Note: the PDK is modified. The flow below ran on ASAP7 with modified .lib files, in which the cells' delays, pin capacitances and power were randomly rescaled. The results are therefore not those of the original ASAP7. The other PDK files (.lef, .gds, wire RC) are unchanged.

<file path="src/rtl/bingo_pkg.sv">
// Shared constants, line masks and FSM encoding for the bingo marking engine.
package bingo_pkg;

    localparam int CELLS     = 25;
    localparam int NUM_W     = 5;
    localparam int LINES     = 12;
    localparam int WIN_LINES = 5;
    localparam int IDX_W     = 5;
    localparam int CNT_W     = 4;

    localparam logic [IDX_W-1:0] SCAN_LAST  = 5'd24;
    localparam logic [IDX_W-1:0] LINES_LAST = 5'd11;

    // Rows 0-4, columns 0-4, main diagonal, anti-diagonal.
    localparam logic [CELLS-1:0] LINE_MASKS [LINES] = '{
        25'h000001F, 25'h00003E0, 25'h0007C00, 25'h00F8000, 25'h1F00000,
        25'h0108421, 25'h0210842, 25'h0421084, 25'h0842108, 25'h1084210,
        25'h1041041, 25'h0111110
    };

    typedef enum logic [1:0] {
        ST_IDLE  = 2'd0,
        ST_SCAN  = 2'd1,
        ST_LINES = 2'd2,
        ST_DONE  = 2'd3
    } state_t;

endpackage

</file>
<file path="src/rtl/bin_to_bcd8.sv">
// Combinational NUM_W-bit binary to two-digit BCD {tens, ones}; range 0..31.
module bin_to_bcd8
    import bingo_pkg::*;
(
    input  logic [NUM_W-1:0] bin,
    output logic [7:0]       bcd
);

    logic [3:0] tens_s;
    logic [3:0] ones_s;

    // Subtract the largest multiple of ten not exceeding the input.
    always_comb begin
        tens_s = 4'd0;
        ones_s = 4'd0;
        if (bin >= 5'd30) begin
            tens_s = 4'd3;
            ones_s = 4'(bin - 5'd30);
        end else if (bin >= 5'd20) begin
            tens_s = 4'd2;
            ones_s = 4'(bin - 5'd20);
        end else if (bin >= 5'd10) begin
            tens_s = 4'd1;
            ones_s = 4'(bin - 5'd10);
        end else begin
            tens_s = 4'd0;
            ones_s = 4'(bin);
        end
    end

    assign bcd = {tens_s, ones_s};

endmodule

</file>
<file path="src/rtl/bingo_mark_engine.sv">
// Marks cells matching a called number one cell per cycle, then re-evaluates
// the twelve bingo lines one per cycle; fixed 38-cycle call latency.
module bingo_mark_engine
    import bingo_pkg::*;
(
    input  logic                   clk,
    input  logic                   rst,
    input  logic                   interboard_rst,
    input  logic [CELLS*NUM_W-1:0] map,
    input  logic                   call_valid,
    input  logic [NUM_W-1:0]       call_num,
    output logic                   call_ready,
    output logic [CELLS-1:0]       circle,
    output logic [LINES-1:0]       line,
    output logic [CNT_W-1:0]       line_count,
    output logic [7:0]             display_nums,
    output logic                   done,
    output logic                   found,
    output logic                   win
);

    state_t                 state_r;
    logic [IDX_W-1:0]       idx_r;
    logic [CELLS*NUM_W-1:0] map_r;
    logic [NUM_W-1:0]       num_r;
    logic [CELLS-1:0]       circle_r;
    logic [LINES-1:0]       line_r;
    logic [CNT_W-1:0]       cnt_r;
    logic [7:0]             disp_r;
    logic                   done_r;
    logic                   found_r;
    logic                   acc_r;
    logic                   win_r;
    logic                   ready_r;

    logic [NUM_W-1:0]       cell_s;
    logic                   hit_s;
    logic [LINES-1:0]       line_next_s;
    logic [CNT_W-1:0]       pop_s;
    logic [7:0]             bcd_s;

    bin_to_bcd8 u_bcd (
        .bin (call_num),
        .bcd (bcd_s)
    );

    // Cell compare for SCAN, next line vector and its popcount for LINES.
    always_comb begin
        cell_s      = map_r[NUM_W*int'(idx_r) +: NUM_W];
        hit_s       = (cell_s == num_r) && (num_r != 5'd0);
        line_next_s = line_r;
        pop_s       = 4'd0;
        if ((state_r == ST_LINES) && (idx_r <= LINES_LAST)) begin
            line_next_s[idx_r[3:0]] = line_r[idx_r[3:0]] |
                (&(circle_r | ~LINE_MASKS[idx_r[3:0]]));
        end else begin
            line_next_s = line_r;
        end
        for (int i = 0; i < LINES; i++) begin
            pop_s = pop_s + {3'd0, line_next_s[i]};
        end
    end

    // Main sequencer; done/found/line_count/win are produced on the edge
    // that enters DONE so they are visible throughout the DONE cycle.
    always_ff @(posedge clk) begin
        if (rst || interboard_rst) begin
            state_r  <= ST_IDLE;
            idx_r    <= 5'd0;
            map_r    <= '0;
            num_r    <= 5'd0;
            circle_r <= 25'd0;
            line_r   <= 12'd0;
            cnt_r    <= 4'd0;
            disp_r   <= 8'h00;
            done_r   <= 1'b0;
            found_r  <= 1'b0;
            acc_r    <= 1'b0;
            win_r    <= 1'b0;
            ready_r  <= 1'b1;
        end else begin
            done_r <= 1'b0;
            case (state_r)
                ST_IDLE: begin
                    if (call_valid && ready_r) begin
                        map_r   <= map;
                        num_r   <= call_num;
                        disp_r  <= bcd_s;
                        found_r <= 1'b0;
                        acc_r   <= 1'b0;
                        idx_r   <= 5'd0;
                        ready_r <= 1'b0;
                        state_r <= ST_SCAN;
                    end
                end
                ST_SCAN: begin
                    if (hit_s) begin
                        circle_r[idx_r] <= 1'b1;
                        if (!circle_r[idx_r]) begin
                            acc_r <= 1'b1;
                        end
                    end
                    if (idx_r == SCAN_LAST) begin
                        idx_r   <= 5'd0;
                        state_r <= ST_LINES;
                    end else begin
                        idx_r <= idx_r + 5'd1;
                    end
                end
                ST_LINES: begin
                    line_r <= line_next_s;
                    if (idx_r == LINES_LAST) begin
                        idx_r   <= 5'd0;
                        done_r  <= 1'b1;
                        found_r <= acc_r;
                        cnt_r   <= pop_s;
                        if (pop_s >= 4'(WIN_LINES)) begin
                            win_r <= 1'b1;
                        end
                        state_r <= ST_DONE;
                    end else begin
                        idx_r <= idx_r + 5'd1;
                    end
                end
                ST_DONE: begin
                    ready_r <= !win_r;
                    state_r <= ST_IDLE;
                end
                default: begin
                    state_r <= ST_IDLE;
                end
            endcase
        end
    end

    assign call_ready   = ready_r;
    assign circle       = circle_r;
    assign line         = line_r;
    assign line_count   = cnt_r;
    assign display_nums = disp_r;
    assign done         = done_r;
    assign found        = found_r;
    assign win          = win_r;

endmodule

</file>
<file path="config.mk">
export PLATFORM = asap7
export DESIGN_NAME = bingo_mark_engine
export DESIGN_NICKNAME = d
export VERILOG_FILES = /design/src/rtl/bingo_pkg.sv /design/src/rtl/bin_to_bcd8.sv /design/src/rtl/bingo_mark_engine.sv
export SDC_FILE = /design/constraint.sdc
export NUM_CORES = 1
export LEC_CHECK = 0
export ABC_CLOCK_PERIOD_IN_PS = 2150
export BUFFER_PORTS_ARGS = -buffer_cell BUFx2_ASAP7_75t_R
export CAP_MARGIN = 20
export CORE_ASPECT_RATIO = 1.5
export CORE_MARGIN = 1
export CORE_UTILIZATION = 45
export CORNER = TC
export DETAILED_ROUTE_END_ITERATION = 7
export GPL_ROUTABILITY_DRIVEN = 0
export PLACE_DENSITY = 0.67
export SYNTH_ARGS = -nofsm -noshare
export SYNTH_HDL_FRONTEND = slang
export SYNTH_SLANG_ARGS = --single-unit
export TC_NLDM_LIB_FILES = /design/modified/asap7sc7p5t_AO_RVT_TT_nldm_211120.lib /design/modified/asap7sc7p5t_INVBUF_RVT_TT_nldm_220122.lib /design/modified/asap7sc7p5t_OA_RVT_TT_nldm_211120.lib /design/modified/asap7sc7p5t_SIMPLE_RVT_TT_nldm_211120.lib /design/modified/asap7sc7p5t_SEQ_RVT_TT_nldm_220123.lib
</file>
<file path="constraint.sdc">
# times in ps, capacitances in fF
create_clock -name clk -period 2150 [get_ports clk]
set_clock_uncertainty 15 [all_clocks]
set_input_delay 430 -clock clk [delete_from_list [all_inputs] [get_ports clk]]
set_output_delay 430 -clock clk [all_outputs]
set_load 2 [all_outputs]
</file>
<file path="asap7_excerpts/config.mk">
# From asap7/config.mk (excerpt)
# The design's config.mk overrides what is set with ?=.
export DONT_USE_CELLS          = *x1p*_ASAP7* *xp*_ASAP7*
export DONT_USE_CELLS          += SDF* ICG*
export IO_PLACER_H             ?= M4
export IO_PLACER_V             ?= M5
export PLACE_DENSITY ?= 0.60
export MIN_ROUTING_LAYER       ?= M2
export MIN_CLK_ROUTING_LAYER   ?= M4
export MAX_ROUTING_LAYER       ?= M7
</file>
<file path="asap7_excerpts/tech.lef">
# From asap7/lef/asap7_tech_1x_201209.lef (excerpt)
LAYER M2
  TYPE ROUTING ;
  DIRECTION HORIZONTAL ;
  WIDTH 0.018 ;
  PITCH 0.045 0.036 ;
END M2
LAYER M3
  TYPE ROUTING ;
  DIRECTION VERTICAL ;
  PITCH 0.036 ;
  WIDTH 0.018 ;
END M3
LAYER M4
  TYPE ROUTING ;
  DIRECTION HORIZONTAL ;
  PITCH 0.048 ;
  WIDTH 0.024 ;
END M4
LAYER M5
  TYPE ROUTING ;
  DIRECTION VERTICAL ;
  PITCH 0.048 ;
  WIDTH 0.024 ;
END M5
LAYER M6
  TYPE ROUTING ;
  DIRECTION HORIZONTAL ;
  PITCH 0.064 ;
  WIDTH 0.032 ;
END M6
LAYER M7
  TYPE ROUTING ;
  DIRECTION VERTICAL ;
  PITCH 0.064 ;
  WIDTH 0.032 ;
  TYPE ROUTING ;
  DIRECTION VERTICAL ;
END M7
# From asap7/lef/asap7sc7p5t_28_R_1x_220121a.lef (excerpt)
SITE asap7sc7p5t
  CLASS CORE ;
  SIZE 0.054 BY 0.270 ;
END asap7sc7p5t
</file>
<file path="asap7_excerpts/setRC.tcl">
# From asap7/setRC.tcl (excerpt)
# kohm/um and fF/um, for estimates until the routed wires are extracted.
set_layer_rc -layer M2 -resistance 4.62311E-02 -capacitance 1.84542E-01
set_layer_rc -layer M3 -resistance 3.63251E-02 -capacitance 1.53955E-01
set_layer_rc -layer M4 -resistance 2.03083E-02 -capacitance 1.89434E-01
set_layer_rc -layer M5 -resistance 1.93005E-02 -capacitance 1.71593E-01
set_layer_rc -layer M6 -resistance 1.18619E-02 -capacitance 1.76146E-01
set_layer_rc -layer M7 -resistance 1.25311E-02 -capacitance 1.47030E-01
set_wire_rc -signal -resistance 3.23151E-02 -capacitance 1.73323E-01
set_wire_rc -clock -resistance 5.13971E-02 -capacitance 1.44549E-01
</file>
<file path="asap7_excerpts/modified/cells.lib">
/* modified .lib: these are not the original PDK's values */
/* Excerpt of the modified library that the flow read. Cells: for some kinds of gate, the type with
   the most instances after synthesis of the first run. It also covers part of the worst setup path
   after synthesis of the first run. Delay tables are given for some arcs of that path, cut to the
   rows and columns near its slews and loads. Where several tables fit an arc's edges, the slowest
   sets its delay; tables that set no delay on this path are left out. The other tables are samples,
   cut to their first index points. All files have the units and conditions of the first. Other
   cells, attributes and tables are omitted. */
/* /design/modified/asap7sc7p5t_AO_RVT_TT_nldm_211120.lib (modified) */
library (asap7sc7p5t_AO_RVT_TT_nldm_211120) {
  delay_model : table_lookup;
  capacitive_load_unit (1,ff);
  leakage_power_unit : "1pW";
  time_unit : "1ps";
  voltage_unit : "1V";
  nom_voltage : 0.7;
  lu_table_template (delay_template_7x7_x1) {
    variable_1 : input_net_transition;
    variable_2 : total_output_net_capacitance;
  }
  cell (AO21x1_ASAP7_75t_R) {
    area : 0.08748;
    leakage_power () {
      value : 126.186;
    }
    pin (Y) {
      direction : output;
      function : "(A1 * A2) + (B)";
      timing () {
        related_pin : "A1";
        timing_sense : positive_unate;
        timing_type : combinational;
        cell_fall (delay_template_7x7_x1) {
          index_1 ("20, 40");
          index_2 ("0.72, 1.44, 2.88");
          values ( \
            "23.6945, 26.6335, 31.7472", \
            "29.022, 32.0611, 37.2443" \
          );
        }
      }
    }
    pin (A1) {
      direction : input;
      capacitance : 0.606067;
    }
    pin (A2) {
      direction : input;
      capacitance : 0.621322;
    }
    pin (B) {
      direction : input;
      capacitance : 0.622103;
    }
  }
}
/* /design/modified/asap7sc7p5t_INVBUF_RVT_TT_nldm_220122.lib (modified) */
library (asap7sc7p5t_INVBUF_RVT_TT_nldm_211120) {
  lu_table_template (delay_template_7x7_x1) {
    variable_1 : input_net_transition;
    variable_2 : total_output_net_capacitance;
  }
  power_lut_template (power_template_7x7_x1) {
    variable_1 : input_transition_time;
    variable_2 : total_output_net_capacitance;
  }
  cell (BUFx2_ASAP7_75t_R) {
    area : 0.0729;
    leakage_power () {
      value : 170.532;
    }
    pin (Y) {
      direction : output;
      function : "A";
      internal_power () {
        related_pin : "A";
        rise_power (power_template_7x7_x1) {
          index_1 ("5, 10, 20");
          index_2 ("1.44, 2.88, 5.76");
          values ( \
            "0.179007, 0.187567, 0.195297", \
            "0.175252, 0.183102, 0.191856", \
            "0.167438, 0.172449, 0.178069" \
          );
        }
      }
    }
    pin (A) {
      direction : input;
      capacitance : 0.577021;
    }
  }
  cell (BUFx3_ASAP7_75t_R) {
    area : 0.08748;
    pin (Y) {
      direction : output;
      function : "A";
      timing () {
        related_pin : "A";
        timing_sense : positive_unate;
        timing_type : combinational;
        cell_fall (delay_template_7x7_x1) {
          index_1 ("40, 80, 160");
          index_2 ("2.88, 5.76, 11.52");
          values ( \
            "24.7517, 27.8785, 33.3034", \
            "31.8392, 35.1484, 40.7589", \
            "41.6129, 45.1966, 51.0238" \
          );
        }
      }
    }
    pin (A) {
      direction : input;
      capacitance : 0.679957;
    }
  }
  cell (INVx1_ASAP7_75t_R) {
    area : 0.04374;
    leakage_power () {
      value : 45.0197;
    }
    pin (Y) {
      direction : output;
      function : "!A";
      timing () {
        related_pin : "A";
        timing_sense : negative_unate;
        timing_type : combinational;
        cell_fall (delay_template_7x7_x1) {
          index_1 ("10, 20, 40");
          index_2 ("0.72, 1.44, 2.88, 5.76");
          values ( \
            "6.24755, 8.22928, 12.0178, 19.5609", \
            "8.18594, 10.8332, 14.9054, 22.4346", \
            "10.7479, 14.4363, 19.9124, 28.3897" \
          );
        }
      }
    }
    pin (A) {
      direction : input;
      capacitance : 0.458747;
    }
  }
}
/* /design/modified/asap7sc7p5t_OA_RVT_TT_nldm_211120.lib (modified) */
library (asap7sc7p5t_OA_RVT_TT_nldm_211120) {
  lu_table_template (delay_template_7x7_x1) {
    variable_1 : input_net_transition;
    variable_2 : total_output_net_capacitance;
  }
  power_lut_template (power_template_7x7_x1) {
    variable_1 : input_transition_time;
    variable_2 : total_output_net_capacitance;
  }
  cell (OA211x2_ASAP7_75t_R) {
    area : 0.11664;
    leakage_power () {
      value : 95.0676;
    }
    pin (Y) {
      direction : output;
      function : "(A1 * B * C) + (A2 * B * C)";
      internal_power () {
        related_pin : "C";
        when : "(!A1 * A2 * B)";
        rise_power (power_template_7x7_x1) {
          index_1 ("5, 10, 20");
          index_2 ("1.44, 2.88, 5.76");
          values ( \
            "0.202521, 0.209173, 0.217672", \
            "0.200399, 0.207201, 0.216285", \
            "0.198889, 0.205169, 0.213706" \
          );
        }
      }
    }
    pin (A1) {
      direction : input;
      capacitance : 0.375831;
    }
    pin (A2) {
      direction : input;
      capacitance : 0.398019;
    }
    pin (B) {
      direction : input;
      capacitance : 0.303235;
    }
    pin (C) {
      direction : input;
      capacitance : 0.31143;
    }
  }
  cell (OAI22x1_ASAP7_75t_R) {
    area : 0.1458;
    pin (Y) {
      direction : output;
      function : "(!A1 * !A2) + (!B1 * !B2)";
      timing () {
        related_pin : "A1";
        timing_sense : negative_unate;
        timing_type : combinational;
        when : "(!A2 * B1 * !B2)";
        cell_rise (delay_template_7x7_x1) {
          index_1 ("20, 40, 80");
          index_2 ("0.72, 1.44, 2.88");
          values ( \
            "10.9436, 13.4993, 18.121", \
            "13.5772, 16.5971, 21.9843", \
            "17.3879, 21.1963, 27.8097" \
          );
        }
      }
    }
    pin (A1) {
      direction : input;
      capacitance : 0.824108;
    }
    pin (A2) {
      direction : input;
      capacitance : 0.930314;
    }
    pin (B1) {
      direction : input;
      capacitance : 0.753636;
    }
    pin (B2) {
      direction : input;
      capacitance : 0.863778;
    }
  }
}
/* /design/modified/asap7sc7p5t_SIMPLE_RVT_TT_nldm_211120.lib (modified) */
library (asap7sc7p5t_SIMPLE_RVT_TT_nldm_211120) {
  lu_table_template (delay_template_7x7_x1) {
    variable_1 : input_net_transition;
    variable_2 : total_output_net_capacitance;
  }
  cell (AND2x2_ASAP7_75t_R) {
    area : 0.08748;
    pin (Y) {
      direction : output;
      function : "(A * B)";
      timing () {
        related_pin : "A";
        timing_sense : positive_unate;
        timing_type : combinational;
        cell_fall (delay_template_7x7_x1) {
          index_1 ("5, 10, 20, 40");
          index_2 ("1.44, 2.88, 5.76");
          values ( \
            "29.1882, 33.7609, 41.5252", \
            "31.7185, 36.4324, 44.085", \
            "37.1126, 41.656, 49.3604", \
            "46.8079, 51.4821, 59.2623" \
          );
        }
      }
    }
    pin (A) {
      direction : input;
      capacitance : 0.497826;
    }
    pin (B) {
      direction : input;
      capacitance : 0.542112;
    }
  }
  cell (AND3x1_ASAP7_75t_R) {
    area : 0.08748;
    leakage_power () {
      value : 74.5624;
    }
    pin (Y) {
      direction : output;
      function : "(A * B * C)";
    }
    pin (A) {
      direction : input;
      capacitance : 0.607448;
    }
    pin (B) {
      direction : input;
      capacitance : 0.569605;
    }
    pin (C) {
      direction : input;
      capacitance : 0.568859;
    }
  }
  cell (FAx1_ASAP7_75t_R) {
    area : 0.20412;
    leakage_power () {
      value : 201.58;
    }
    pin (CON) {
      direction : output;
      function : "(!A * !B) + (!A * !CI) + (!B * !CI)";
    }
    pin (SN) {
      direction : output;
      function : "(A * B * !CI) + (A * !B * CI) + (!A * B * CI) + (!A * !B * !CI)";
      timing () {
        related_pin : "CON";
        timing_sense : negative_unate;
        timing_type : combinational_fall;
        when : "(A * B * !CI)";
        cell_fall (delay_template_7x7_x1) {
          index_1 ("10, 20, 40, 80");
          index_2 ("0.72, 1.44");
          values ( \
            "9.31251, 12.1342", \
            "12.0516, 15.1394", \
            "15.7265, 19.9302", \
            "20.4863, 26.2715" \
          );
        }
      }
    }
    pin (A) {
      direction : input;
      capacitance : 1.79042;
    }
    pin (B) {
      direction : input;
      capacitance : 1.95678;
    }
    pin (CI) {
      direction : input;
      capacitance : 1.46457;
    }
  }
  cell (NAND2x1_ASAP7_75t_R) {
    area : 0.08748;
    leakage_power () {
      value : 80.2872;
    }
    pin (Y) {
      direction : output;
      function : "(!A) + (!B)";
      timing () {
        related_pin : "B";
        timing_sense : negative_unate;
        timing_type : combinational;
        cell_rise (delay_template_7x7_x1) {
          index_1 ("10, 20");
          index_2 ("0.72, 1.44, 2.88");
          values ( \
            "10.3652, 13.432, 19.4231", \
            "13.5746, 17.1155, 23.1045" \
          );
        }
      }
    }
    pin (A) {
      direction : input;
      capacitance : 0.930772;
    }
    pin (B) {
      direction : input;
      capacitance : 0.930911;
    }
  }
  cell (NOR2x1_ASAP7_75t_R) {
    area : 0.08748;
    leakage_power () {
      value : 74.6771;
    }
    pin (Y) {
      direction : output;
      function : "(!A * !B)";
      timing () {
        related_pin : "A";
        timing_sense : negative_unate;
        timing_type : combinational;
        cell_rise (delay_template_7x7_x1) {
          index_1 ("5, 10");
          index_2 ("0.72, 1.44, 2.88");
          values ( \
            "8.16661, 10.6354, 15.4988", \
            "9.48967, 11.9779, 16.8667" \
          );
        }
      }
    }
    pin (A) {
      direction : input;
      capacitance : 0.811102;
    }
    pin (B) {
      direction : input;
      capacitance : 0.823916;
    }
  }
  cell (OR2x2_ASAP7_75t_R) {
    area : 0.08748;
    leakage_power () {
      value : 117.145;
    }
    pin (Y) {
      direction : output;
      function : "(A) + (B)";
    }
    pin (A) {
      direction : input;
      capacitance : 0.390172;
    }
    pin (B) {
      direction : input;
      capacitance : 0.400988;
    }
  }
  cell (OR5x1_ASAP7_75t_R) {
    area : 0.11664;
    pin (Y) {
      direction : output;
      function : "(A) + (B) + (C) + (D) + (E)";
      timing () {
        related_pin : "A";
        timing_sense : positive_unate;
        timing_type : combinational;
        cell_fall (delay_template_7x7_x1) {
          index_1 ("5, 10, 20");
          index_2 ("0.72, 1.44");
          values ( \
            "43.8004, 49.2101", \
            "44.7383, 50.137", \
            "47.2028, 52.6092" \
          );
        }
      }
    }
    pin (A) {
      direction : input;
      capacitance : 0.397829;
    }
    pin (B) {
      direction : input;
      capacitance : 0.361644;
    }
    pin (C) {
      direction : input;
      capacitance : 0.360365;
    }
    pin (D) {
      direction : input;
      capacitance : 0.36085;
    }
    pin (E) {
      direction : input;
      capacitance : 0.389577;
    }
  }
  cell (TIELOx1_ASAP7_75t_R) {
    area : 0.04374;
    leakage_power () {
      value : 1.47348;
    }
    pin (L) {
      direction : output;
      function : "0";
    }
  }
  cell (XNOR2x2_ASAP7_75t_R) {
    area : 0.16038;
    leakage_power () {
      value : 231.806;
    }
    pin (Y) {
      direction : output;
      function : "(A * B) + (!A * !B)";
      timing () {
        related_pin : "A";
        timing_sense : positive_unate;
        timing_type : combinational;
        when : "B";
        cell_rise (delay_template_7x7_x1) {
          index_1 ("5, 10");
          index_2 ("1.44, 2.88, 5.76");
          values ( \
            "24.1316, 28.2042, 35.1981", \
            "25.404, 29.476, 36.4713" \
          );
        }
      }
    }
    pin (A) {
      direction : input;
      capacitance : 0.836483;
    }
    pin (B) {
      direction : input;
      capacitance : 0.808699;
    }
  }
}
/* /design/modified/asap7sc7p5t_SEQ_RVT_TT_nldm_220123.lib (modified) */
library (asap7sc7p5t_SEQ_RVT_TT_nldm_220123) {
  lu_table_template (delay_template_7x7) {
    variable_1 : input_net_transition;
    variable_2 : total_output_net_capacitance;
  }
  power_lut_template (passive_power_template_7x1) {
    variable_1 : input_transition_time;
  }
  cell (DFFHQNx1_ASAP7_75t_R) {
    area : 0.2916;
    leakage_power () {
      value : 165.411;
    }
    pin (QN) {
      direction : output;
      function : "IQN";
      timing () {
        related_pin : "CLK";
        timing_sense : non_unate;
        timing_type : rising_edge;
        cell_fall (delay_template_7x7) {
          index_1 ("5, 10, 20");
          index_2 ("1.44, 2.88, 5.76");
          values ( \
            "67.843, 78.9862, 95.6374", \
            "70.1711, 81.3154, 97.9671", \
            "74.5568, 85.6988, 102.355" \
          );
        }
      }
    }
    pin (CLK) {
      direction : input;
      capacitance : 0.384536;
      internal_power () {
        when : "(!D * !QN)";
        fall_power (passive_power_template_7x1) {
          index_1 ("5, 10");
          values ( \
            "0.447593, 0.444916" \
          );
        }
      }
    }
    pin (D) {
      direction : input;
      capacitance : 0.452646;
    }
    ff (IQN,IQNN) {
      clocked_on : "CLK";
      next_state : "!D";
    }
  }
}
</file>
(results with the modified .lib)
Word level (Yosys, flattened, before mapping). Memory sizes are Yosys's and may differ from the RTL's. Cells that the tools add are included.

Input port bits: 134. Bits in writable memories: 0. Logic and storage cells: 116. Bits in registers: 191. Bits in latches: 0. Output and inout bits: 53. Memories kept: 1. Bits in read-only memories: 400.

Equal/unequal tests: 11. Muxes and demuxes: 34. Add/subtract/negate cells: 15. Div/mod/pow operators: 0. $mul: 1. Bitwise operators: 6. Reduce and logical (&&, ||, !) cells: 24. Shift-type cells: 1. Magnitude comparators: 10.

Memories: (no name shown) (words 16, width 25, read ports 1, clocked after memory_dff 0, write ports 0, line bingo_mark_engine.sv:55) `(&(circle_r | ~LINE_MASKS[idx_r[3:0]]));`.

Operators with widths (number): 125-bit by 9-bit indexed part select with 5-bit output (1); 25-bit 2-to-1 mux (2); 25-bit bitwise OR (2); 4-bit by 1-bit adder with 4-bit output (8); 25-bit inverter (1); 25-bit AND reduction (1); 4-bit 2-to-1 mux (5); 5-bit >= comparator (second input constant) (3); 5-bit 2-to-1 mux (3); 5-bit case mux with 3 select lines (1); 12-bit bitwise mux (1); 12-bit 2-to-1 mux (1); 1-bit 2-to-1 mux (10); 2-bit AND reduction (5); 3-bit AND reduction (3); 3-bit by 5-bit multiplier with 8-bit output (first input constant) (1); 2-bit inequality test (second input constant) (4); 2-bit case mux with 4 select lines (1); 4-bit subtractor (second input constant) (2); 5-bit by 6-bit less-than comparator with 1-bit output (second input constant) (1); 2-bit 2-to-1 mux (3); 1-bit case mux with 2 select lines (3); 2-bit nonzero test (3); 5-bit by 1-bit adder with 5-bit output (second input constant) (1); 31 further kinds (36).

Depth between registers and ports, before layout. Gate-level depths: netlist of the first run.

Depth in word-level cells: 23. Mapped depth: 26. Mapped depth without buffers: 18.

By module. Synthesis of the first run repeated with hierarchy kept, for this count alone.

Cells, all modules: 1354. Area total of the unflattened synthesis: 161.940 um^2.

Modules (own cells, without submodules): bingo_mark_engine (area each 159.709 um^2, instances 1, cells an instance 1330); bin_to_bcd8 (area each 2.231 um^2, instances 1, cells an instance 24).

Worst setup path before layout of the first run. OpenSTA, ideal clock, no wires.

Path type: flip-flop to flip-flop. Start: register idx_r[0]. End: register win_r (netlist: win). Arrival time: 771.4 ps. Path slack: 1347.8 ps. Setup time: 15.8 ps. Data required time: 2119.2 ps. Stages on the path, launching flop included: 22. Path buffers: 4. Path through: DFFHQNx1 > BUFx3 > AND2x2 > OA211x2 > OR5x1 > OR5x1 > OAI22x1 > BUFx3 > OA21x2 > BUFx3 > FAx1 > FAx1 > FAx1 > FAx1 > AND2x2 > FAx1 > INVx1 > FAx1 > AO21x1 > NAND2x1 > OA211x2 > BUFx2.

Elaborated cells between the ends (all ways): 33. Classes of those cells: add/sub (11); order compare (4); eq/ne (1); mux (8); bitwise (4); reduce/logical (4); memory (1).

RTL lines: start: declaration (line bingo_mark_engine.sv:23) `logic [IDX_W-1:0] idx_r;`; start signal: assignment (line bingo_mark_engine.sv:107) `idx_r <= idx_r + 5'd1;`; start signal: assignment (line bingo_mark_engine.sv:122) `idx_r <= idx_r + 5'd1;`; 4-bit inverter with 5-bit output (implied by the code) (line bingo_mark_engine.sv:55); memory read 16 x 25 bit; 25-bit 2-to-1 mux (implied by the code) (2 in a row) (line bingo_mark_engine.sv:55); 25-bit inverter (line bingo_mark_engine.sv:55); 25-bit bitwise OR (line bingo_mark_engine.sv:55); 25-bit AND reduction (line bingo_mark_engine.sv:55); 1-bit bitwise OR (line bingo_mark_engine.sv:54) `line_next_s[idx_r[3:0]] = line_r[idx_r[3:0]] |`; 12-bit bitwise mux (line bingo_mark_engine.sv:54); 12-bit 2-to-1 mux (*) (line bingo_mark_engine.sv:53) `if ((state_r == ST_LINES) && (idx_r <= LINES_LAST)) begin`; named net line_next_s[5] (line bingo_mark_engine.sv:38) `logic [LINES-1:0] line_next_s;`; 4-bit by 1-bit adder with 4-bit output (*) (7 in a row) (line bingo_mark_engine.sv:60) `pop_s = pop_s + {3'd0, line_next_s[i]};`; 4-bit by 3-bit >= comparator with 1-bit output (*) (line bingo_mark_engine.sv:117) `if (pop_s >= 4'(WIN_LINES)) begin`; 3-bit AND reduction (no line) (*); end signal: assignment (line bingo_mark_engine.sv:79) `win_r <= 1'b0;`; end signal: assignment (line bingo_mark_engine.sv:118) `win_r <= 1'b1;`; end: declaration (line bingo_mark_engine.sv:33) `logic win_r;`.

Mark *: on every way through the listed nets, which the timed path passes. The rest lies on a longest branch. The select of a mux whose other input is x is not followed. A chain may end at the register's enable or synchronous reset.

Final worst setup path of the first run.
Start: register idx_r[1]. End: register win_r (netlist: win).

Word-level cells in the longest chain between the ends: 23. Elaborated cells between the ends (all ways): 33. Classes of those cells: add/sub (11); order compare (4); eq/ne (1); mux (8); bitwise (4); reduce/logical (4); memory (1).

Ends and longest elaborated chain (line): 4-bit inverter with 5-bit output (implied by the code) (bingo_mark_engine.sv:55); memory read 16 x 25 bit; 25-bit 2-to-1 mux (implied by the code) (2 in a row) (bingo_mark_engine.sv:55); 25-bit inverter (bingo_mark_engine.sv:55); 25-bit bitwise OR (bingo_mark_engine.sv:55); 25-bit AND reduction (bingo_mark_engine.sv:55); 1-bit bitwise OR (bingo_mark_engine.sv:54); 12-bit bitwise mux (bingo_mark_engine.sv:54); 12-bit 2-to-1 mux (bingo_mark_engine.sv:53); 1-bit by 1-bit adder with 2-bit output (bingo_mark_engine.sv:60); 2-bit by 1-bit adder with 3-bit output (bingo_mark_engine.sv:60); 3-bit by 1-bit adder with 4-bit output (bingo_mark_engine.sv:60); 4-bit by 1-bit adder with 4-bit output (8 in a row) (bingo_mark_engine.sv:60); 4-bit by 3-bit >= comparator with 1-bit output (bingo_mark_engine.sv:117); 3-bit AND reduction (no line) (*).

Every way passes the cells marked *; elsewhere a longest branch is shown, timed or not. The select of a mux whose other input is x is not followed.

Cells and area after synthesis of the first run, for the excerpt's cell types.
Instances and area: BUFx2 (number 226, total area 16.475 um^2); OA211x2 (number 210, total area 24.494 um^2); DFFHQNx1 (number 188, total area 54.821 um^2); NAND2x1 (number 175, total area 15.309 um^2); INVx1 (number 123, total area 5.380 um^2); OR2x2 (number 70, total area 6.124 um^2); AO21x1 (number 41, total area 3.587 um^2); AND3x1 (number 40, total area 3.499 um^2); AND2x2 (number 34, total area 2.974 um^2); NOR2x1 (number 21, total area 1.837 um^2); BUFx3 (number 15, total area 1.312 um^2); FAx1 (number 8, total area 1.633 um^2); XNOR2x2 (number 3, total area 0.481 um^2); OR5x1 (number 2, total area 0.233 um^2); OAI22x1 (number 1, total area 0.146 um^2); TIELOx1 (number 1, total area 0.044 um^2); other types (25) (number 169, total area 20.033 um^2); total (number 1327, total area 158.383 um^2).

Worst setup path after synthesis of the first run, arc by arc. OpenSTA, ideal clock, no wires.

Path type: flip-flop to flip-flop. Launch clock arrival: 0.0 ps.

Arc by arc: DFFHQNx1 (pins CLK->QN, edge in and out rise->fall, slew at the input 0.0 ps, load 4.61 fF, arc delay 86.7 ps, arrival at the output 86.7 ps); BUFx3 (pins A->Y, edge in and out fall->fall, slew at the input 61.5 ps, load 5.46 fF, arc delay 31.4 ps, arrival at the output 118.1 ps); AND2x2 (pins A->Y, edge in and out fall->fall, slew at the input 15.0 ps, load 5.34 fF, arc delay 45.6 ps, arrival at the output 163.7 ps); OA211x2 (pins B->Y, edge in and out fall->fall, slew at the input 33.0 ps, load 0.40 fF, arc delay 33.3 ps, arrival at the output 197.0 ps); OR5x1 (pins A->Y, edge in and out fall->fall, slew at the input 9.5 ps, load 0.39 fF, arc delay 42.2 ps, arrival at the output 239.2 ps); OR5x1 (pins E->Y, edge in and out fall->fall, slew at the input 16.3 ps, load 1.67 fF, arc delay 63.5 ps, arrival at the output 302.7 ps); OAI22x1 (pins A1->Y, edge in and out fall->rise, slew at the input 27.6 ps, load 1.10 fF, arc delay 13.4 ps, arrival at the output 316.1 ps); BUFx3 (pins A->Y, edge in and out rise->rise, slew at the input 18.1 ps, load 5.52 fF, arc delay 21.1 ps, arrival at the output 337.2 ps); OA21x2 (pins A1->Y, edge in and out rise->rise, slew at the input 16.5 ps, load 0.68 fF, arc delay 18.0 ps, arrival at the output 355.2 ps); BUFx3 (pins A->Y, edge in and out rise->rise, slew at the input 7.2 ps, load 2.84 fF, arc delay 14.9 ps, arrival at the output 370.1 ps); FAx1 (pins A->SN, edge in and out rise->rise, slew at the input 10.3 ps, load 1.96 fF, arc delay 50.3 ps, arrival at the output 420.4 ps); FAx1 (pins B->SN, edge in and out rise->fall, slew at the input 57.1 ps, load 1.46 fF, arc delay 57.5 ps, arrival at the output 478.0 ps); FAx1 (pins CI->SN, edge in and out fall->fall, slew at the input 37.1 ps, load 1.46 fF, arc delay 52.1 ps, arrival at the output 530.0 ps); FAx1 (pins CI->CON, edge in and out fall->rise, slew at the input 37.4 ps, load 1.96 fF, arc delay 33.4 ps, arrival at the output 563.4 ps); FAx1 (pins CON->SN, edge in and out rise->fall, slew at the input 49.1 ps, load 1.28 fF, arc delay 20.3 ps, arrival at the output 583.7 ps); AND2x2 (pins A->Y, edge in and out fall->fall, slew at the input 34.9 ps, load 1.79 fF, arc delay 45.5 ps, arrival at the output 629.2 ps); FAx1 (pins A->CON, edge in and out fall->rise, slew at the input 17.2 ps, load 0.46 fF, arc delay 18.1 ps, arrival at the output 647.3 ps); INVx1 (pins A->Y, edge in and out rise->fall, slew at the input 29.9 ps, load 1.46 fF, arc delay 12.7 ps, arrival at the output 660.0 ps); FAx1 (pins CI->CON, edge in and out fall->rise, slew at the input 13.8 ps, load 1.45 fF, arc delay 23.4 ps, arrival at the output 683.4 ps); FAx1 (pins CON->SN, edge in and out rise->fall, slew at the input 39.7 ps, load 1.06 fF, arc delay 17.6 ps, arrival at the output 701.0 ps); AO21x1 (pins A1->Y, edge in and out fall->fall, slew at the input 28.1 ps, load 0.93 fF, arc delay 26.7 ps, arrival at the output 727.7 ps); NAND2x1 (pins B->Y, edge in and out fall->rise, slew at the input 11.2 ps, load 0.31 fF, arc delay 9.0 ps, arrival at the output 736.7 ps); OA211x2 (pins C->Y, edge in and out rise->rise, slew at the input 18.4 ps, load 0.58 fF, arc delay 21.6 ps, arrival at the output 758.3 ps); BUFx2 (pins A->Y, edge in and out rise->rise, slew at the input 8.4 ps, load 0.45 fF, arc delay 13.0 ps, arrival at the output 771.4 ps).

Arrival time: 771.4 ps. Data required time: 2119.2 ps. Path slack: 1347.8 ps.

(results with the modified .lib)
==> impl_metrics.ini, run 1 <==
[run_status]
status = complete, no violations

[timing]
final-setup-viol-count = 0
grt_setup_unrepaired = false
min_period_ps = 947
period_share = 0.440
max_slew_margin = 0.223
tightest_slew_ps = 248
totalNegativeSetupSlack_ps = 0
timing.fmax_mhz = 1060
hold_viol_final = 0
drv_slew = 0

[final_layout]
layout_common_cells = 210 x OA211x2, 186 x DFFHQNx1, 184 x BUFx2, 175 x NAND2x1, 124 x INVx1
final_cells = 1472
final_common_cell = OA211x2
final_layout_size_suffix_gt1_frac = 0.472
nets = 1433
final_cell_area_um2 = 167
antenna_cells = 0
syn2layout_area_growth_pct = 5.24

[detailed_routing]
antenna_left = 0
wl_um = 3700
wl_m4_um = 265
remaining_drc_errors = 0
drtIter0Drc = 373
dr.pass1.iters = 4
drt-vias-per-instance = 7.49
wire_per_inst_um = 2.52
vias = 11000
wl_m3_um = 1950
drt-m2-wl_um = 1300

[synth]
syn_avg_cell_area_um2 = 0.119
synthSimpleGateAreaFrac = 0.230
synth.distinct_cells = 41
async_reset_ff_frac = 0
synth_compound_area_frac = 0.251
synth_cells = 1327
ys.warnings.count = 1
synth_flop_cell = DFFHQNx1
synth_seq_cells = 188
synth_xor_area_frac = 0.00829
synth_comb_area_leader = compound AO/OA/AOI/OAI gates
netlist_area_um2 = 158
synth_fa_ha_area_frac = 0.0103
seq_area_frac_synth = 0.346

[clocking]
numCtsBuffers = 17
clk_path_buf_depth = 2
cts_setup_buffers = 0
clock_sinks = 188
clk-insertion-delay-late_ps = 68
clkSlewWorstSetupHoldPaths_ps = 11
ctsResizeCount = 0
cts_tree = built
clock-root-buffer = BUFx8
htreeDepth = 4
hold_buffers = 0

[run]
maxCapViolCount = 0

[min_path]
worstHoldStart = display_nums[2]$_SDFFE_PP0P_
worstHoldEndpoint = display_nums[2]$_SDFFE_PP0P_
hold_depth = 1
hold_path.class = reg2reg

[critical_path]
reg2reg_slack_ps = 1203
r2r-start = idx_r[1]$_SDFFE_PP0P_
critPathArrivalTime_ps = 977
worstSetupStartpointType = register
crit_required_ps = 2179
critPathKind = reg2reg
reg2reg_to = win$_SDFFE_PP0P_
reg2reg_depth = 18
worstPathMaxFanout = 30
cp-end-kind = register

[placement]
hpwl_um = 2680
place.port_buffers = 184
dp.cells = 1439
placed_cell_area_um2 = 159

[power]
p_leak_uw = 0.137
cellPowerDensity_nw_per_um2 = 1290
peakVddDrop_uv = 757

[global_routing]
grt.overflow.total = 0
grt.total_usage = 0.103
grt_pass1_vias = 10200
grt_pass1_wl_um = 5540
grt_max_degree = 206

[floorplan]
initial_core_util = 0.457
coreArea_um2 = 347
pin_count = 187
die-area_um2 = 433
num_rows = 84
die_height_um = 25.0
die_x_um = 17.3
==> logic make-up after synthesis <==
group,count (synthesis)
other,1
buffers and inverters,375
xor gates and xnor gates,8
and+or+nand+nor,400
adders and majority gates,8
AOI/OAI and AO/OA,347
DFF,188
==> cell usage after synthesis (7+ instances only) <==
cell	count	area, um^2
AO32x2	20	2.62
OR2x2	70	6.12
BUFx2	226	16.5
AO221x1	7	1.02
NOR2x1	21	1.84
AND3x1	40	3.50
OA21x2	29	2.96
AND2x4	11	1.60
DFFHQNx1	188	54.8
OAI21x1	14	1.63
OR3x1	20	1.75
FAx1	8	1.63
INVx1	123	5.38
AND4x1	8	0.816
AO21x1	41	3.59
OR4x1	15	1.53
AND2x2	34	2.97
OA211x2	210	24.5
BUFx3	15	1.31
NAND2x1	175	15.3
AO32x1	13	1.52
BUFx6f	7	1.02
==> layer usage <==
metal	global-route usage	part of all wire	vias up
M6	0	0	4
M2	0.207	0.35	5955
M1	-	-	4293
M7	0.00117	0.0016	-
M5	0.0380	0.049	4
M3	0.227	0.53	643
M4	0.0251	0.072	129
==> area by class of cell <==
| cell class | count | area [um^2] |
|---|---|---|
| flip-flops and latches | 188 | 54.9 |
| clock inverters | 11 | 1.68 |
| clock buffers | 21 | 5.77 |
| well taps | 168 | 4.90 |
| repair buffers | 193 | 14.8 |
| fillers | 1805 | 180 |
| inverters | 126 | 5.57 |
| tie cells | 2 | 0.0875 |
| multi-input cells | 763 | 79.0 |
==> how the worst max path moves through the flow <==
stage,start,endpoint
CTS,idx_r[1]$_SDFFE_PP0P_,win$_SDFFE_PP0P_
finish,idx_r[1]$_SDFFE_PP0P_,win$_SDFFE_PP0P_
global route,idx_r[1]$_SDFFE_PP0P_,win$_SDFFE_PP0P_
global placement,idx_r[1]$_SDFFE_PP0P_,win$_SDFFE_PP0P_
floorplan,idx_r[0]$_SDFFE_PP0P_,win$_SDFFE_PP0P_
detailed placement,idx_r[1]$_SDFFE_PP0P_,win$_SDFFE_PP0P_
==> power breakdown <==
part	leakage (uW)	switching, uW	internal, uW
registers	0.0301	2.23	85.6
logic	0.0941	12.9	14.3
clock network	0.0124	39.7	60.3
==> registers in the layout, indices dropped and copies added, names as in the netlist <==
| signal | cells |
|---|---|
| map_r | 125 |
| circle | 25 |
| line | 12 |
| display_nums | 5 |
| idx_r | 5 |
| num_r | 5 |
| line_count | 4 |
| state_r | 2 |
| acc_r | 1 |
| call_ready | 1 |
| done | 1 |
| found | 1 |
| win | 1 |
==> worst max-delay path, cell delays in order, from the launching register on <==
cell,delay (ps)
DFFHQNx3,85
INVx1,76
AND2x2,97
OA211x2,39
OR5x1,44
OR5x1,66
OAI22x1,34
OA21x2,32
FAx1,64
FAx1,64
FAx1,57
FAx1,58
AND2x2,48
FAx1,19
INVx1,13
FAx1,45
AO21x1,29
NAND2x1,10
OA211x2,22
==> through the flow <==
stage | utilization | setup WS (ps) | total power, uW | hold slack [ps]
2_1_floorplan | - | 1348 | 114 | 54.3
3_3_place_gp | 0.458 | 1212 | 116 | 57.0
3_5_place_dp | 0.458 | 1204 | 116 | 56.1
4_1_cts | 0.480 | 1206 | 216 | 57.2
5_1_grt | 0.481 | 1168 | 221 | 57.6
6_report | 0.481 | 1203 | 215 | 57.1
Note: power is estimated with default switching activity, not from simulation.
==> run 2: changes to the inputs <==
--- a/config.mk
+++ b/config.mk
@@ -5,7 +5,8 @@
 export SDC_FILE = /design/constraint.sdc
 export NUM_CORES = 1
 export LEC_CHECK = 0
-export ABC_CLOCK_PERIOD_IN_PS = 2150
+export ABC_AREA = 1
+export ABC_CLOCK_PERIOD_IN_PS = 982
 export BUFFER_PORTS_ARGS = -buffer_cell BUFx2_ASAP7_75t_R
 export CAP_MARGIN = 20
 export CORE_ASPECT_RATIO = 1.5
==> constraint.sdc (replaced) <==
# times in ps, capacitances in fF
create_clock -name clk -period 982 [get_ports clk]
set_clock_uncertainty 15 [all_clocks]
set_input_delay 196.4 -clock clk [delete_from_list [all_inputs] [get_ports clk]]
set_output_delay 196.4 -clock clk [all_outputs]
set_load 2 [all_outputs]
(results with the modified .lib)
==> run 2 against run 1 <==
Via count up 3.0%. Fmax up 14%. Highest routed layer is now M5. Wire length up 3.8%. Sequential power up 120%. Sequential cell count unchanged. Non-clock buffer count up 2. Global-route usage up 0.19 points. Design area up 7.8%. Clock power up 120%.
==> impl_metrics.ini, run 2 <==
[clocking]
clkSlewWorstSetupHoldPaths_ps = 11
ctsResizeCount = 0
clock-root-buffer = BUFx8
cts_setup_buffers = 0
numCtsBuffers = 17
clk-insertion-delay-late_ps = 67
htreeDepth = 4
clk_path_buf_depth = 2
hold_buffers = 0
cts_tree = built
clock_sinks = 188

[critical_path]
worstSetupStartpointType = register
cp-end-kind = register
critPathArrivalTime_ps = 855
cp_common_cell = FAx1
crit_required_ps = 1005
critical-path-top-delay-family = simple AND/OR/NAND/NOR gates
worstPathCellList = NAND2x2 > NOR2x1 > OAI21x1 > OAI21x1 > NOR2x1 > OAI21x1 > NOR2x1 > AOI21x1 > NOR2x1 > AO21x2 > FAx1 > FAx1 > FAx1 > FAx1 > INVx1 > NOR2x1 > FAx1 > INVx1 > FAx1 > OR3x1 > AND2x2 > AOI21x1
critPathKind = reg2reg
worstPathMaxFanout = 16
cp_slowest_cell = DFFHQNx1
cpPeakStageDelay_ps = 124
path_buf_inv = 2

[synth]
synth.distinct_cells = 36
netlist_area_um2 = 164
synthSimpleGateAreaFrac = 0.206
yosys.area.top_type = DFFHQNx1
synth_fa_ha_area_frac = 0.00997
synth_xor_area_frac = 0.000979
synth_cells = 1372
seq_area_frac_synth = 0.335
async_reset_ff_frac = 0
ys.warnings.count = 1
syn_avg_cell_area_um2 = 0.119
yosys-top-cells-area = DFFHQNx1 33%, OA21x2 11%, NOR2x1 9.3%, OAI21x1 6.3%, BUFx2 5.6%
synth_comb_area_leader = compound AO/OA/AOI/OAI gates
synth_commonest_cells = 192 x INVx1, 188 x DFFHQNx1, 174 x NOR2x1
synth_seq_cells = 188
synth_compound_area_frac = 0.314
netlist.area_leader.share = 0.335
yosys.cell_count.top_type = INVx1
synth_flop_cell = DFFHQNx1

[floorplan]
coreArea_um2 = 361
initial_core_util = 0.454
pin_count = 187
die-area_um2 = 446
num_rows = 86
die_height_um = 25.4
die_x_um = 17.6

[timing]
timing.fmax_mhz = 1200
hold_viol_final = 0
max_slew_margin = 0.199
totalNegativeSetupSlack_ps = 0
drv_slew = 0
min_period_ps = 832
grt_setup_unrepaired = false
period_share = 0.848
tightest_slew_ps = 256
final-setup-viol-count = 0

[global_routing]
grt_pass1_wl_um = 5820
grt_pass1_vias = 10700
grt_use_m2 = 0.221
top_usage_layer = M3
grt_use_m3 = 0.226
m4_usage = 0.0277
grt.overflow.total = 0
grt.total_usage = 0.105
grt_max_degree = 155

[power]
p_sw_frac = 0.270
power_uw = 480
p_seq_frac = 0.400
power.internal_uw = 350
p_sw_uw = 130
pwr-share-comb = 0.136
cellPowerDensity_nw_per_um2 = 2670
p_leak_uw = 0.143
peakVddDrop_uv = 1800
p_clk_frac = 0.464

[detailed_routing]
drt-m2-wl_um = 1410
remaining_drc_errors = 0
wl_m3_um = 2030
vias = 11400
dr.pass1.iters = 4
antenna_left = 0
wl_um = 3840
drt-vias-per-instance = 6.99
wire_per_inst_um = 2.36
drtIter0Drc = 277
wl_m4_um = 267

[final_layout]
final_cells = 1625
fill_cells = 1916
final_common_cell = INVx1
largest_reg_flops = 125
final_layout_size_suffix_gt1_frac = 0.374
antenna_cells = 0
fin_util = 0.498
layout_common_cells = 191 x INVx1, 187 x DFFHQNx1, 184 x BUFx2, 174 x NOR2x1, 173 x OA21x2
syn2layout_area_growth_pct = 9.69
regMostFlops = map_r
final_cell_area_um2 = 180
nets = 1582

[min_path]
hold_path.class = reg2reg

[run]
maxCapViolCount = 0

[placement]
placed_cell_area_um2 = 171
place.port_buffers = 184
dp.cells = 1593
hpwl_um = 2840

[run_status]
status = complete, no violations
## run 2: cell families after synthesis
family,after synthesis
AOI/OAI and AO/OA,458
xor gates and xnor gates,1
adders and majority gates,8
buffers and inverters,365
DFF,188
other,1
and+or+nand+nor,351
## run 2: cell type report
class                      count  area (um^2)  area share
clock buffer                  20         5.66      0.0315
timing repair buffer         195         14.4      0.0803
clock inverter                12         2.67      0.0148
tap                          172         5.02      0.0279
multi-input combinational    818         87.0       0.484
tie                            2       0.0875    0.000487
sequential                   188         54.8       0.305
inverter                     218         10.1      0.0560
## run 2: layer usage
layer | share of wire | vias up
M7 | 0 | -
M2 | 0.37 | 6180
M4 | 0.069 | 128
M5 | 0.036 | 0
M1 | - | 4493
M6 | 0 | 0
M3 | 0.53 | 562
## run 2: worst paths after layout
kind                                             from                 end  slack, ps  cells past startpoint
worst min register to register     acc_r$_SDFFE_PP0P_  acc_r$_SDFFE_PP0P_         48                      1
worst max-delay path            idx_r[2]$_SDFFE_PP0P_    win$_SDFFE_PP0P_        150                     22
worst max register to register  idx_r[2]$_SDFFE_PP0P_    win$_SDFFE_PP0P_        150                     22
worst min-delay path               acc_r$_SDFFE_PP0P_  acc_r$_SDFFE_PP0P_         48                      1
## run 2: power by group through the flow
stage	clock, uW	sequential, uW	combinational (uW)
floorplan	0	196	56.3
finish	223	192	65.2
CTS	225	192	65.3
global route	232	192	68.8
detailed placement	0	196	65.0
global placement	0	196	64.8
## run 2: per-stage QoR
stage / hold slack (ps) / setup slack, ps
CTS: 47.9 / 156
finish: 47.9 / 150
detailed placement: 47.4 / 168
global route: 48.7 / 110
global placement: 45.9 / 184
floorplan: 44.2 / 284
